$ cat src/rtl/reset_pulse_gen.sv
// Reset request generator.
// Merges power-on, watchdog, external-button and software reset requests into one
// stretched active-high reset pulse for the downstream reset synchroniser, and
// records the cause of the most recent reset for software. This block is reset
// only by the power-on reset, never by its own output.
module reset_pulse_gen #(
  parameter int unsigned HOLD_CYCLES  = 16,
  parameter int unsigned GUARD_CYCLES = 4
) (
  input  logic       _iClk,
  input  logic       _iReset,
  input  logic       _iSwReq,
  input  logic       _iWdtReq,
  input  logic       _iExtReq,
  input  logic       _iCauseClr,
  output logic       _oReset,
  output logic       _oBusy,
  output logic [2:0] _oCause
);

  // Counter must hold the larger of the two terminal counts.
  localparam int unsigned MaxCycles = (HOLD_CYCLES > GUARD_CYCLES) ? HOLD_CYCLES : GUARD_CYCLES;
  localparam int unsigned CNT_W     = $clog2(MaxCycles) + 1;

  localparam logic [CNT_W-1:0] HoldLast  = CNT_W'(HOLD_CYCLES - 1);
  localparam logic [CNT_W-1:0] GuardLast = CNT_W'(GUARD_CYCLES - 1);
  localparam logic [CNT_W-1:0] CntZero   = '0;
  localparam logic [CNT_W-1:0] CntOne    = CNT_W'(1);

  typedef enum logic [1:0] {
    StIdle   = 2'd0,
    StAssert = 2'd1,
    StGuard  = 2'd2
  } state_e;

  typedef enum logic [2:0] {
    CauseNone = 3'd0,
    CausePor  = 3'd1,
    CauseWdt  = 3'd2,
    CauseExt  = 3'd3,
    CauseSw   = 3'd4
  } cause_e;

  // Rank used when several requests compete for the pending-cause slot.
  function automatic logic [1:0] cause_rank(input cause_e c);
    logic [1:0] r;
    case (c)
      CauseWdt: r = 2'd3;
      CauseExt: r = 2'd2;
      CauseSw:  r = 2'd1;
      default:  r = 2'd0;
    endcase
    return r;
  endfunction

  state_e           state_q, state_d;
  logic [CNT_W-1:0] cnt_q, cnt_d;
  cause_e           cause_q, cause_d;
  logic             pend_q, pend_d;
  cause_e           pend_cause_q, pend_cause_d;
  logic             reset_q, reset_d;
  logic             busy_q, busy_d;

  logic   ext_meta_q, ext_sync_q, ext_prev_q;
  logic   ext_edge;
  logic   req;
  cause_e req_cause;
  cause_e merged_cause;

  // External button: two-flop synchroniser plus a delayed copy for edge detection.
  always_ff @(posedge _iClk or negedge _iReset) begin
    if (!_iReset) begin
      ext_meta_q <= 1'b0;
      ext_sync_q <= 1'b0;
      ext_prev_q <= 1'b0;
    end else begin
      ext_meta_q <= _iExtReq;
      ext_sync_q <= ext_meta_q;
      ext_prev_q <= ext_sync_q;
    end
  end

  // Request decode: a held button level only fires once, on its rising edge.
  always_comb begin
    ext_edge = ext_sync_q & ~ext_prev_q;
    req      = _iSwReq | _iWdtReq | ext_edge;
    if (_iWdtReq) begin
      req_cause = CauseWdt;
    end else if (ext_edge) begin
      req_cause = CauseExt;
    end else if (_iSwReq) begin
      req_cause = CauseSw;
    end else begin
      req_cause = CauseNone;
    end
  end

  // Cause that a pending re-assert will report, including a request on this very edge.
  always_comb begin
    merged_cause = pend_cause_q;
    if (req) begin
      if (!pend_q || (cause_rank(req_cause) > cause_rank(pend_cause_q))) begin
        merged_cause = req_cause;
      end
    end
  end

  // Next-state, counter, cause bookkeeping and registered-output decode.
  always_comb begin
    state_d      = state_q;
    cnt_d        = cnt_q;
    pend_d       = pend_q;
    pend_cause_d = pend_cause_q;
    // A clear loses to any cause update on the same edge, which overwrites below.
    cause_d      = _iCauseClr ? CauseNone : cause_q;

    unique case (state_q)
      StIdle: begin
        if (req) begin
          state_d = StAssert;
          cnt_d   = CntZero;
          cause_d = req_cause;
        end
      end

      StAssert: begin
        if (req) begin
          // Retrigger stretches the pulse but keeps the original cause.
          cnt_d = CntZero;
        end else if (cnt_q == HoldLast) begin
          state_d = StGuard;
          cnt_d   = CntZero;
        end else begin
          cnt_d = cnt_q + CntOne;
        end
      end

      StGuard: begin
        if (req) begin
          pend_d       = 1'b1;
          pend_cause_d = merged_cause;
        end
        if (cnt_q == GuardLast) begin
          cnt_d = CntZero;
          if (pend_q || req) begin
            state_d = StAssert;
            cause_d = merged_cause;
            pend_d  = 1'b0;
          end else begin
            state_d = StIdle;
          end
        end else begin
          cnt_d = cnt_q + CntOne;
        end
      end

      default: begin
        // Unreachable encoding: recover by issuing a fresh reset pulse.
        state_d = StAssert;
        cnt_d   = CntZero;
      end
    endcase

    reset_d = (state_d == StAssert);
    busy_d  = (state_d != StIdle);
  end

  // State and output registers; power-on reset forces a full POR pulse.
  always_ff @(posedge _iClk or negedge _iReset) begin
    if (!_iReset) begin
      state_q      <= StAssert;
      cnt_q        <= CntZero;
      cause_q      <= CausePor;
      pend_q       <= 1'b0;
      pend_cause_q <= CauseNone;
      reset_q      <= 1'b1;
      busy_q       <= 1'b1;
    end else begin
      state_q      <= state_d;
      cnt_q        <= cnt_d;
      cause_q      <= cause_d;
      pend_q       <= pend_d;
      pend_cause_q <= pend_cause_d;
      reset_q      <= reset_d;
      busy_q       <= busy_d;
    end
  end

  assign _oReset = reset_q;
  assign _oBusy  = busy_q;
  assign _oCause = cause_q;

endmodule

$ cat config.mk
export PLATFORM = asap7
export DESIGN_NAME = reset_pulse_gen
export DESIGN_NICKNAME = d
export VERILOG_FILES = /design/src/rtl/reset_pulse_gen.sv
export SDC_FILE = /design/constraint.sdc
export NUM_CORES = 1
export LEC_CHECK = 0
export BUFFER_PORTS_ARGS = -buffer_cell BUFx4_ASAP7_75t_R
export CORE_UTILIZATION = 39
export CORNER = TC
export CTS_BUF_LIST = BUFx16f_ASAP7_75t_R
export DETAILED_ROUTE_END_ITERATION = 7
export PLACE_DENSITY = 0.57
export SYNTH_ARGS = -nofsm -noshare
export SYNTH_HDL_FRONTEND = slang
export SYNTH_SLANG_ARGS = --single-unit
export TNS_END_PERCENT = 20
$ cat constraint.sdc
# times in ps, capacitances in fF
create_clock -name _iClk -period 610 [get_ports _iClk]
set_input_delay 122 -clock _iClk [delete_from_list [all_inputs] [get_ports _iClk]]
set_output_delay 122 -clock _iClk [all_outputs]
set_load 1 [all_outputs]
==> qor.yml <==
crit_chain: "INVx2 -> BUFx4"
root_buffer: "BUFx16f"
whs_ps: 47.63
rows: 24
ys_types: 31
syn_area_per_cell_um2: 0.1384
syn_area_um2: 17.44
fin_cells: 201
diodes: 0
final_cell_area_um2: 21.21
final_core_util_pct: 49.29
grt_start_max_net_pins: 19
vias_per_cell: 6.194
hold_violations: 0
clkTransAtPathRegs_ps: 10
gp_congestion: 0.4931
placed_area_um2: 20.19
hold_path_end: "ext_sync_q"
grt_pass1_vias: 1133
grt_overflow: 0
crit_path_end_kind: "output pin"
vias: 1245
crit_arrival_ps: 193
cts.sinks: 18
clockBufferDepth: 2
start_util_pct: 40.52
cp_slowest_cell: "DFFASRHQNx1"
critPathKind: "flip-flop to output pin"
avgRoutedWirePerCell_um: 1.572
min_path_type: "flip-flop to flip-flop"
tightestPinTransition_ps: 87.21
maxSlewViolCount: 0
r2r-start: "pend_q"
ys_dominant_reg_cell: "DFFASRHQNx1"
rrSetupSlack_ps: 351
core_um2: 43.04
ys_warn_count: 1
async_flop_share_pct: 100.0
hold_buffers: 0
finalClockSkew_ps: 2.262
tns_ps: 0
final_nets: 160
n_fill_cell: 224
cts_setup_buffers: 0
ys_ff_latch: 18
layout-drive-gt1-share_pct: 26.80
fin_crit_ps: 314.7
dpl.cell_count: 197
worstReg2RegEnd: "_oCause[0]"
cellLeakagePower_nw: 16.82
dieArea_um2: 75.45
cts_buffers: 3
run_status: "complete, no violations"
slew_headroom_pct: 72.75
rsz0062_at_grt: "false"
maxCapViolCount: 0
syn_to_final_growth_pct: 21.65
largest_reg_flops: 5
antenna_left: 0
peakVddDrop_mv: 1.382
drtPass1Iterations: 2
ys_seq_area_share_pct: 39.13
min-delay-start: "ext_meta_q"
clock_latency_ps: 37
reg2reg_depth: 4
fmax_mhz: 3178
period_share_pct: 51.58
drc_errors: 0
top_register: "cnt_q"
critPathMaxStageDelay_ps: 91
holdPathStages: 1
critical_path_required_ps: 488
dieHeight_um: 8.686
syn_inst: 126
port_buffers: 10
cts_tree: "done"
pin_count: 11
cts.repair.resized: 0
critPathLaunchType: "flip-flop"
grt_pass1_wl_um: 515
grt.total_usage_pct: 5.260
hpwl_um: 237
routed_wl_um: 316
cts_max_level: 1
power_density_nw_per_um2: 4084
cp_max_fo: 9
die_w_um: 8.686
finalSetupViolCount: 0
drt_iter0_drc: 40
-- power breakdown --
| part | leakage (nW) | internal [mW] | switching, mW |
|---|---|---|---|
| clock | 1.59 | 0.0345 | 0.0146 |
| sequential | 3.01 | 0.0259 | 0.00152 |
| combinational | 12.2 | 0.00412 | 0.00594 |
-- how the worst max path moves through the flow --
stage	start	endpoint
final	_oReset	_oReset
after global routing	_oReset	_oReset
after CTS	_oReset	_oReset
after detailed placement	_iWdtReq	_oCause[0]
after global placement	_iWdtReq	_oCause[0]
after floorplan	_iWdtReq	_oCause[0]
-- synthesized netlist by cell type, drive strengths merged (2+ instances only) --
cell,number,area (µm²)
OR3,4,0.3499
AND2,6,0.5249
NAND2,6,0.5249
AOI211,2,0.3499
DFFASRHQN,18,6.823
OAI21,3,0.3499
NOR2,10,0.8748
AO211,3,0.6998
INV,21,0.9769
AOI22,4,0.5832
AO21,10,0.8748
AO22,3,0.4082
OR2,3,0.2624
AND3,7,0.6124
AO32,3,0.3499
OA21,4,0.4082
AO221,4,0.5978
OA211,4,0.4666
BUF,4,0.4082
-- worst max-delay path: cells and delay by family, from the launching register on --
family	cells	cell delay, ps
DFF	1	91
buffers and inverters	2	65
-- cell families after synthesis --
family,Yosys count,share of synthesized area (%)
buf+inv,25,7.943
other cells,1,0.2508
compound gates,43,32.19
flops,18,39.13
xor+xnor,2,1.839
simple gates,37,18.65
-- per-stage QoR --
step / setup WS (ps) / total power, mW
2_1_floorplan: 321.9 / 0.03547
3_3_place_gp: 289.6 / 0.03773
3_5_place_dp: 286.2 / 0.03793
4_1_cts: 292.9 / 0.08731
5_1_grt: 289.0 / 0.08931
6_report: 295.3 / 0.08664
-- metal layers --
| metal | global-route usage, % | up-vias | routed length, µm |
|---|---|---|---|
| M1 | - | 479 | - |
| M2 | 12.67 | 698 | 131 |
| M3 | 10.05 | 65 | 153 |
| M4 | 1.729 | 3 | 28 |
| M5 | 1.131 | 0 | 2 |
| M6 | 0 | 0 | 0 |
| M7 | 0 | - | 0 |
-- cells in the final DEF (no fill, tap or decap) --
master | synthesis | final
INVx1 | 19 | 19
DFFASRHQNx1 | 18 | 18
TIEHIx1 | 1 | 18
NOR2x1 | 10 | 10
AO21x1 | 10 | 10
BUFx4 | 0 | 10
AND3x1 | 7 | 7
AND2x2 | 6 | 6
NAND2x1 | 6 | 6
OR3x1 | 4 | 4
OA211x2 | 4 | 4
OA21x2 | 4 | 4
AOI22x1 | 4 | 4
AO221x1 | 3 | 3
AO211x2 | 3 | 3
OAI21x1 | 3 | 3
AO32x1 | 3 | 3
OR2x2 | 3 | 3
BUFx16f | 0 | 3
INVx2 | 1 | 2
AOI211x1 | 2 | 2
AO22x1 | 2 | 2
INVx4 | 1 | 1
XOR2x2 | 1 | 1
OR4x1 | 1 | 1
AOI221x1 | 1 | 1
XNOR2x2 | 1 | 1
AO22x2 | 1 | 1
AO221x2 | 1 | 1
AO222x2 | 1 | 1
OAI22x1 | 1 | 1
-- final cells by class --
cell class / count / area, µm² / area share [%]
Clock inverter: 1 / 0.05832 / 0.2749
Inverter: 21 / 0.9769 / 4.605
Clock buffer: 3 / 0.9623 / 4.536
Timing Repair Buffer: 10 / 1.021 / 4.811
Tap cell: 48 / 1.400 / 6.598
Multi-Input combinational cell: 82 / 9.185 / 43.30
Sequential cell: 18 / 6.823 / 32.16
Tie cell: 18 / 0.7873 / 3.711
(Power assumes the default switching activity.)
